--- config.mk ---
export PLATFORM = asap7
export DESIGN_NAME = ps2_keyboard_rx
export DESIGN_NICKNAME = d
export VERILOG_FILES = /design/src/rtl/ps2_keyboard_rx_pkg.sv /design/src/rtl/ps2_keyboard_rx_clk_filter.sv /design/src/rtl/ps2_keyboard_rx.sv
export SDC_FILE = /design/constraint.sdc
export NUM_CORES = 1
export LEC_CHECK = 0
export BUFFER_PORTS_ARGS = -buffer_cell BUFx2_ASAP7_75t_R
export CAP_MARGIN = 20
export CORE_ASPECT_RATIO = 0.75
export CORE_MARGIN = 2
export CORE_UTILIZATION = 55
export CORNER = BC
export CTS_CLUSTER_SIZE = 12
export DETAILED_ROUTE_END_ITERATION = 10
export PLACE_DENSITY = 0.74
export SLEW_MARGIN = 40
export SYNTH_ARGS = -nofsm -noshare
export SYNTH_HDL_FRONTEND = slang
export SYNTH_SLANG_ARGS = --single-unit
--- constraint.sdc ---
# times in ps, capacitances in fF
create_clock -name i_clk -period 220 [get_ports i_clk]
set_input_delay 22 -clock i_clk [delete_from_list [all_inputs] [get_ports i_clk]]
set_output_delay 22 -clock i_clk [all_outputs]
set_load 0.5 [all_outputs]
--- src/rtl/ps2_keyboard_rx_pkg.sv ---
// Shared types and constants for the PS/2 keyboard receiver.
// Holds the receive FSM encoding, the prefix bytes and the parameter defaults.
package ps2_keyboard_rx_pkg;

  typedef enum logic [1:0] {
    IDLE   = 2'd0,
    DATA   = 2'd1,
    PARITY = 2'd2,
    STOP   = 2'd3
  } rx_state_t;

  localparam logic [7:0] PS2_EXT = 8'hE0;
  localparam logic [7:0] PS2_BRK = 8'hF0;

  localparam int FILTER_DEF  = 8;
  localparam int TIMEOUT_DEF = 50000;

  // True when data plus parity bit hold an odd number of ones.
  function automatic logic odd_parity_ok(input logic [7:0] d, input logic p);
    return ^{d, p};
  endfunction

endpackage

--- src/rtl/ps2_keyboard_rx_clk_filter.sv ---
// Synchronizes ps2_clk/ps2_data, deglitches the clock, emits a falling-edge tick.
// Tick lags the raw edge by 2 sync + FILTER + 1 cycles; no backpressure.
module ps2_clk_filter
  import ps2_keyboard_rx_pkg::*;
#(
  parameter int FILTER = FILTER_DEF
) (
  input  logic i_clk,
  input  logic i_rst_n,
  input  logic i_ps2_clk,
  input  logic i_ps2_data,
  output logic o_fall_tick,
  output logic o_data_sync
);

  localparam int CW = (FILTER > 1) ? $clog2(FILTER) : 1;

  logic [1:0]    r_clk_sync;
  logic [1:0]    r_data_sync;
  logic          r_filt;
  logic [CW-1:0] r_cnt;
  logic          r_fall;
  logic          w_diff;
  logic          w_flip;

  assign w_diff = r_clk_sync[1] ^ r_filt;
  // Flip on the FILTER-th consecutive cycle of disagreement.
  assign w_flip = w_diff && (r_cnt == CW'(FILTER - 1));

  always_ff @(posedge i_clk or negedge i_rst_n) begin
    if (!i_rst_n) begin
      r_clk_sync  <= 2'b11;
      r_data_sync <= 2'b11;
      r_filt      <= 1'b1;
      r_cnt       <= '0;
      r_fall      <= 1'b0;
    end else begin
      r_clk_sync  <= {r_clk_sync[0], i_ps2_clk};
      r_data_sync <= {r_data_sync[0], i_ps2_data};
      r_fall      <= w_flip && r_filt;
      if (!w_diff || w_flip) begin
        r_cnt <= '0;
      end else begin
        r_cnt <= r_cnt + 1'b1;
      end
      if (w_flip) begin
        r_filt <= ~r_filt;
      end
    end
  end

  assign o_fall_tick = r_fall;
  assign o_data_sync = r_data_sync[1];

endmodule

--- src/rtl/ps2_keyboard_rx.sv ---
// PS/2 keyboard receiver: frames bytes, decodes E0/F0 prefixes, holds current make code.
// Outputs update 1 clk after the stop-bit falling tick; no backpressure (pulse outputs).
module ps2_keyboard_rx
  import ps2_keyboard_rx_pkg::*;
#(
  parameter int FILTER  = FILTER_DEF,
  parameter int TIMEOUT = TIMEOUT_DEF
) (
  input  logic       i_clk,
  input  logic       i_rst_n,
  input  logic       i_ps2_clk,
  input  logic       i_ps2_data,
  output logic [7:0] o_ps2,
  output logic       o_extended,
  output logic       o_code_valid,
  output logic       o_frame_err
);

  localparam int TW = $clog2(TIMEOUT + 1);

  rx_state_t     r_state;
  rx_state_t     w_state_nxt;
  logic [2:0]    r_bit_cnt;
  logic [7:0]    r_shift;
  logic          r_par_err;
  logic [TW-1:0] r_idle_cnt;
  logic          r_ext_flag;
  logic          r_brk_flag;
  logic [7:0]    r_ps2;
  logic          r_extended;
  logic          r_code_valid;
  logic          r_frame_err;
  logic          w_fall_tick;
  logic          w_data;
  logic          w_timeout;
  logic          w_byte_ok;
  logic          w_frame_err;

  ps2_clk_filter #(
    .FILTER (FILTER)
  ) u_clk_filter (
    .i_clk       (i_clk),
    .i_rst_n     (i_rst_n),
    .i_ps2_clk   (i_ps2_clk),
    .i_ps2_data  (i_ps2_data),
    .o_fall_tick (w_fall_tick),
    .o_data_sync (w_data)
  );

  // Abort on the cycle the idle count would reach TIMEOUT.
  assign w_timeout = (r_state != IDLE) && !w_fall_tick &&
                     (r_idle_cnt >= TW'(TIMEOUT - 1));

  always_comb begin
    w_state_nxt = r_state;
    w_byte_ok   = 1'b0;
    w_frame_err = 1'b0;
    if (w_timeout) begin
      w_state_nxt = IDLE;
      w_frame_err = 1'b1;
    end else if (w_fall_tick) begin
      case (r_state)
        IDLE: begin
          if (w_data) w_frame_err = 1'b1;
          else        w_state_nxt = DATA;
        end
        DATA: begin
          if (r_bit_cnt == 3'd7) w_state_nxt = PARITY;
        end
        PARITY: w_state_nxt = STOP;
        STOP: begin
          w_state_nxt = IDLE;
          if (w_data && !r_par_err) w_byte_ok   = 1'b1;
          else                      w_frame_err = 1'b1;
        end
        default: w_state_nxt = IDLE;
      endcase
    end
  end

  always_ff @(posedge i_clk or negedge i_rst_n) begin
    if (!i_rst_n) r_state <= IDLE;
    else          r_state <= w_state_nxt;
  end

  always_ff @(posedge i_clk or negedge i_rst_n) begin
    if (!i_rst_n) begin
      r_bit_cnt    <= '0;
      r_shift      <= '0;
      r_par_err    <= 1'b0;
      r_idle_cnt   <= '0;
      r_ext_flag   <= 1'b0;
      r_brk_flag   <= 1'b0;
      r_ps2        <= 8'h00;
      r_extended   <= 1'b0;
      r_code_valid <= 1'b0;
      r_frame_err  <= 1'b0;
    end else begin
      r_code_valid <= 1'b0;
      r_frame_err  <= w_frame_err;

      if (w_fall_tick || r_state == IDLE || w_timeout) r_idle_cnt <= '0;
      else                                             r_idle_cnt <= r_idle_cnt + 1'b1;

      if (w_fall_tick && !w_timeout) begin
        case (r_state)
          IDLE: begin
            r_bit_cnt <= '0;
            r_par_err <= 1'b0;
          end
          DATA: begin
            r_shift   <= {w_data, r_shift[7:1]};
            r_bit_cnt <= r_bit_cnt + 1'b1;
          end
          PARITY:  r_par_err <= !odd_parity_ok(r_shift, w_data);
          default: ;
        endcase
      end

      if (w_timeout) begin
        r_ext_flag <= 1'b0;
        r_brk_flag <= 1'b0;
      end else if (w_byte_ok) begin
        if (r_shift == PS2_EXT) begin
          r_ext_flag <= 1'b1;
        end else if (r_shift == PS2_BRK) begin
          r_brk_flag <= 1'b1;
        end else begin
          if (!r_brk_flag) begin
            r_ps2        <= r_shift;
            r_extended   <= r_ext_flag;
            r_code_valid <= 1'b1;
          end else if (r_shift == r_ps2) begin
            r_ps2      <= 8'h00;
            r_extended <= 1'b0;
          end
          r_ext_flag <= 1'b0;
          r_brk_flag <= 1'b0;
        end
      end
    end
  end

  assign o_ps2        = r_ps2;
  assign o_extended   = r_extended;
  assign o_code_valid = r_code_valid;
  assign o_frame_err  = r_frame_err;

endmodule

==> flow_metrics.tcl, run 1 <==
set metrics [dict create \
    cp-start-kind "register" \
    max_freq_mhz 4690 \
    syn_area_sq_um 37.4 \
    ir_drop_v 0.00407 \
    synth_area_leaders "DFFASRHQNx1 (53%), XNOR2x2 (6.9%), AND3x1 (4.4%)" \
    wl_per_cell_um 1.57 \
    synth_commonest_cells "DFFASRHQNx1 (52), INVx1 (27), AND3x1 (19), NAND2x1 (16), XNOR2x2 (16)" \
    dr.pass1.iters 2 \
    relSlewSlack 0.663 \
    num_rows 25 \
    synth-main-ff-cell "DFFASRHQNx1" \
    rsz0062_at_grt "false" \
    layout.nets 318 \
    p_leak_nw 21.5 \
    cap_violations 0 \
    grt_pass1_wl_um 972 \
    synth.most_common_cell "DFFASRHQNx1" \
    dieArea_sq_um 151 \
    fp.dieW_um 13.5 \
    reg2reg_setup_slack_ps 7 \
    fin_crit_sh 0.968 \
    r2r_start "r_idle_cnt[2]" \
    cp.arrival_ps 242 \
    drive_gt1_frac 0.309 \
    yosys_register_bits 52 \
    clockBufferDepth 2 \
    total_power_mw 0.471 \
    via_count 2286 \
    start_util 0.587 \
    ioPinCount 15 \
    clkSlewWorstSetupHoldPaths_ps 33 \
    fillers 331 \
    vias_per_cell 6.28 \
    period_needed_ps 213 \
    outcome "finished, final reports clean" \
    synthCells 231 \
    synthXorXnorAreaFrac 0.0900 \
    final_hold_viol_count 0 \
    ys_seq_area_frac 0.527 \
    crit_path_top_delay_cell "DFFASRHQNx1" \
    crit_fanout 6 \
    path_class "reg2reg" \
    synth_top_area_cell "DFFASRHQNx1" \
    die_y_um 11.1 \
    finalSetupViolCount 0 \
    cp.required_ps 249 \
    worstMarginPinSlew_ps 108 \
    synthDominantCellAreaShare 0.527 \
    place_hpwl_um 432 \
    clock_sinks 52 \
    track_usage 0.0487 \
    htreeDepth 2 \
    fin_worst_skew_ps 5.19 \
    gp_routability_congestion 0.561 \
    synth_compound_area_frac 0.138 \
    hold_ws_ps 1.93 \
    gr-total-overflow 0 \
    antennaDiodeCount 0 \
    yosys_warnings 1 \
    drc 0 \
    critPathBufInv 0 \
    worstSetupStartpoint "r_idle_cnt[2]" \
    insertion_delay_ps 43 \
    tritoncts "built" \
    cts_made_buffers 5 \
    clockRootBuffer "BUFx2" \
    ant_nets 0 \
    synth_cell_type_count 31 \
    grt_max_degree 32 \
    hold_path.class "in2async" \
    power_density_mw_per_mm2 10800 \
    crit_path_end_kind "register" \
    critPathMaxStageDelay_ps 53 \
    wirelength_um 571 \
    first_global_vias 2109 \
    avgSynthCellArea_sq_um 0.162 \
    cp_cell_sequence "OR4x1, OR3x1, OR3x1, XOR2x2, AND2x2" \
    tns_ps 0 \
    critPathTopFamily "simple AND/OR/NAND/NOR gates" \
    yosys.area_share.adder 0 \
    drt_iter0_drc 46 \
    area_delta_synth_final_pct 16.8 \
    synth_comb_area_leader "simple AND/OR/NAND/NOR gates" \
    io_buffers 14 \
    finalMaxSlewViolations 0 \
    synthSimpleGateAreaFrac 0.189 \
    core-area_sq_um 63.8 \
    cpMostUsedCell "OR3x1" \
    synth-async-reset-ratio 1.00 \
    final_core_util 0.685 \
    postCtsSetupRepairBufs 0 \
]
-- cell usage in the layout (no fill, tap or decap) --
cell type,count
TIEHIx1,52
OR2x2,5
XOR2x2,5
OA211x2,1
OAI21x1,8
AND3x1,19
XNOR2x2,16
OR3x1,7
AND3x2,1
AO21x1,7
NOR2x1,4
DFFASRHQNx1,52
OA21x2,9
AND5x1,2
INVx1,27
AOI21x1,4
BUFx8,2
OR5x1,1
AND4x1,3
OAI22x1,11
NAND2x2,1
OR2x4,1
OR4x1,4
NAND2x1,16
OA22x2,1
OR3x2,2
BUFx3,14
OA33x2,1
BUFx2,26
AO31x2,1
AND2x2,11
-- sequential cells by signal, indices dropped and copies added (netlist names) --
register                  count
o_code_valid                  1
o_extended                    1
o_frame_err                   1
o_ps2                         8
r_bit_cnt                     3
r_brk_flag                    1
r_ext_flag                    1
r_idle_cnt                   16
r_par_err                     1
r_shift                       8
r_state                       2
u_clk_filter.o_fall_tick      1
u_clk_filter.r_clk_sync       2
u_clk_filter.r_cnt            3
u_clk_filter.r_data_sync      2
u_clk_filter.r_filt           1
-- cell type report --
type	count	area [sq um]	share of cell area
Clock buffer	7	0.714	0.0163
Inverter	27	1.18	0.0270
Multi-Input combinational cell	141	15.6	0.357
Sequential cell	52	19.7	0.451
Tap cell	50	1.46	0.0334
Tie cell	52	2.27	0.0521
Timing Repair Buffer	35	2.76	0.0631
-- metal layers --
| layer | vias up | track usage | routed length, um |
|---|---|---|---|
| M1 | 879 | - | - |
| M2 | 1287 | 0.116 | 240 |
| M3 | 109 | 0.0916 | 273 |
| M4 | 11 | 0.0209 | 49 |
| M5 | 0 | 0.00873 | 8 |
| M6 | 0 | 0 | 0 |
| M7 | - | 0 | 0 |
-- worst paths after layout --
check / to / cells after the start
min: u_clk_filter.r_cnt[1] / 2
min in group i_clk: u_clk_filter.r_data_sync[0] / 4
max: r_idle_cnt[14] / 5
max reg2reg: r_idle_cnt[14] / 5
min reg2reg: u_clk_filter.r_data_sync[1] / 1
max in group asynchronous: o_ps2[4] / 3
-- per-stage QoR --
step,cells,setup WS [ps],instance area [sq um]
2_1_floorplan,282,14.2,39.7
3_3_place_gp,350,15.9,42.5
3_5_place_dp,350,13.4,42.5
4_1_cts,364,8.66,43.7
5_1_grt,364,2.29,43.7
6_report,364,6.96,43.7
-- where the power goes --
group          total (mW)  leakage [nW]  switching (mW)  internal, mW
Clock               0.176         0.522           0.104        0.0720
Combinational      0.0608          15.7          0.0305        0.0303
Sequential          0.234          5.27          0.0124         0.222
Total               0.471          21.5           0.147         0.324
-- logic make-up after synthesis --
family	after synthesis
other	1
DFF	52
buffers and inverters	37
and+or+nand+nor	77
xor gates and xnor gates	21
AOI/OAI and AO/OA	43
-- worst reg2reg max path, stage by stage (launching register included) --
cell,delay [ps]
DFFASRHQNx1,53
OR4x1,42
OR3x1,34
OR3x1,30
XOR2x2,27
AND2x2,14
-- what timing repair did --
| action | 4_1_cts | 5_1_grt |
|---|---|---|
| resized for setup | 0 | 0 |
| setup endpoints to repair | 0 | 0 |
| hold buffers | 7 | 0 |
| hold endpoints to repair | 27 | 0 |
Power figures use the tool's default switching activity.
==> run 2, diff against run 1 <==
--- a/config.mk
+++ b/config.mk
@@ -7,7 +7,6 @@
 export LEC_CHECK = 0
 export BUFFER_PORTS_ARGS = -buffer_cell BUFx2_ASAP7_75t_R
 export CAP_MARGIN = 20
-export CORE_ASPECT_RATIO = 0.75
 export CORE_MARGIN = 2
 export CORE_UTILIZATION = 55
 export CORNER = BC
==> flow_metrics.tcl, run 2 (synthesis gave the netlist of run 1 again) <==
set metrics [dict create \
    gp_routability_congestion 0.530 \
    hold_path.class "in2async" \
    largest_reg_flops 16 \
    period_needed_ps 202 \
    grt.m4_usage 0.0165 \
    regMostFlops "r_idle_cnt" \
    place_ws_ps 21.4 \
    cts_made_buffers 5 \
    drc 0 \
    total_power_mw 0.480 \
    power_switching_mw 0.159 \
    critPathBufInv 0 \
    critPathMaxStageDelay_ps 54 \
    most-common-layout-cells "DFFASRHQNx1 (52), TIEHIx1 (52), INVx1 (27)" \
    fin_crit_sh 0.917 \
    io_buffers 14 \
    path_depth 5 \
    place_hpwl_um 417 \
    antennaDiodeCount 0 \
    power_density_mw_per_mm2 10900 \
    grt_use_m3 0.0932 \
    outcome "finished, final reports clean" \
    tns_ps 0 \
    setup_slack_ps 18.2 \
    layout.nets 319 \
    drive_gt1_frac 0.313 \
    vias_per_cell 6.10 \
    worstMarginPinSlew_ps 117 \
    tritoncts "built" \
    p_leak_nw 21.7 \
    ant_nets 0 \
    max_freq_mhz 4960 \
    power_frac_seq 0.490 \
    critPathTopFamily "simple AND/OR/NAND/NOR gates" \
    wirelength_um 552 \
    cap_violations 0 \
    crit_path_end_kind "register" \
    grt_use_m2 0.110 \
    area_delta_synth_final_pct 17.9 \
    finalSetupViolCount 0 \
    fin_worst_skew_ps 4.36 \
    core-area_sq_um 63.8 \
    via_count 2280 \
    cp.required_ps 253 \
    crit_fanout 4 \
    die_y_um 12.2 \
    clkSlewWorstSetupHoldPaths_ps 34 \
    final_core_util 0.691 \
    p_comb_frac 0.128 \
    grt_max_degree 36 \
    postCtsSetupRepairBufs 0 \
    switching_share 0.332 \
    grt_busiest_layer "M2" \
    path_class "reg2reg" \
    clock_sinks 52 \
    wl_per_cell_um 1.48 \
    track_usage 0.0472 \
    cpMostUsedCell "OR3x1" \
    clkPwrFrac 0.382 \
    fp.dieW_um 12.2 \
    rsz0062_at_grt "false" \
    drt_iter0_drc 93 \
    cp.arrival_ps 235 \
    ioPinCount 15 \
    start_util 0.586 \
    worstRegToRegCells 5 \
    finalMaxSlewViolations 0 \
    ir_drop_v 0.00340 \
    htreeDepth 2 \
    gr-total-overflow 0 \
    crit_path_top_delay_cell "DFFASRHQNx1" \
    clockRootBuffer "BUFx2" \
    insertion_delay_ps 43 \
    p_int_mw 0.321 \
    final_hold_viol_count 0 \
    clockBufferDepth 2 \
    post_cts_resized 0 \
    grt_pass1_wl_um 955 \
    num_rows 29 \
    relSlewSlack 0.635 \
    cts_hold_buf 7 \
    dieArea_sq_um 150 \
    cp_cell_sequence "OR4x1, OR3x1, OR3x1, XOR2x2, AND2x2" \
    dr.pass1.iters 3 \
    cp-start-kind "register" \
    first_global_vias 2111 \
]
## run 2: cell count changes in the layout (fill, tap and decap cells not counted), sizes merged
cell	delta
INV	+2
## run 2: power groups by stage
stage	logic [mW]	registers, mW	clock network, mW
2_1_floorplan	0.0467	0.240	0
3_3_place_gp	0.0578	0.241	0
3_5_place_dp	0.0582	0.242	0
4_1_cts	0.0611	0.235	0.186
5_1_grt	0.0646	0.236	0.197
6_report	0.0614	0.235	0.184
## run 2: stage by stage
step                      instance area [sq um]  std cells  hold slack (ps)
after floorplan                            39.7        282            -3.79
after global placement                     42.9        359             23.1
after detailed placement                   42.9        359             23.2
after CTS                                  44.1        374             5.04
after global routing                       44.1        374             3.41
final                                      44.1        374             4.78
## run 2: final cells by class
type                            instances  area, sq um
Clock inverter                          2        0.160
Sequential cell                        52         19.7
Timing Repair Buffer                   36         2.90
Multi-Input combinational cell        141         15.6
Inverter                               27         1.18
Tap cell                               58         1.69
Clock buffer                            6        0.598
Fill cell                             340         19.7
Tie cell                               52         2.27
## run 2: layer usage
layer | wire length, um | part of all wire | vias to the layer above
M7 | 0 | 0 | -
M4 | 51 | 0.092 | 14
M5 | 7 | 0.013 | 0
M2 | 215 | 0.39 | 1286
M1 | - | - | 882
M6 | 0 | 0 | 0
M3 | 276 | 0.50 | 98
## run 2: worst paths after layout
path | from | slack [ps] | end
setup reg to reg | r_idle_cnt[2] | 18 | r_idle_cnt[14]
min in group i_clk | i_ps2_data | 11 | u_clk_filter.r_data_sync[0]
max in group asynchronous | i_rst_n | 153 | r_shift[4]
hold / removal | i_rst_n | 5 | u_clk_filter.r_cnt[1]
hold reg to reg | u_clk_filter.r_clk_sync[0] | 32 | u_clk_filter.r_clk_sync[1]
setup / recovery | r_idle_cnt[2] | 18 | r_idle_cnt[14]
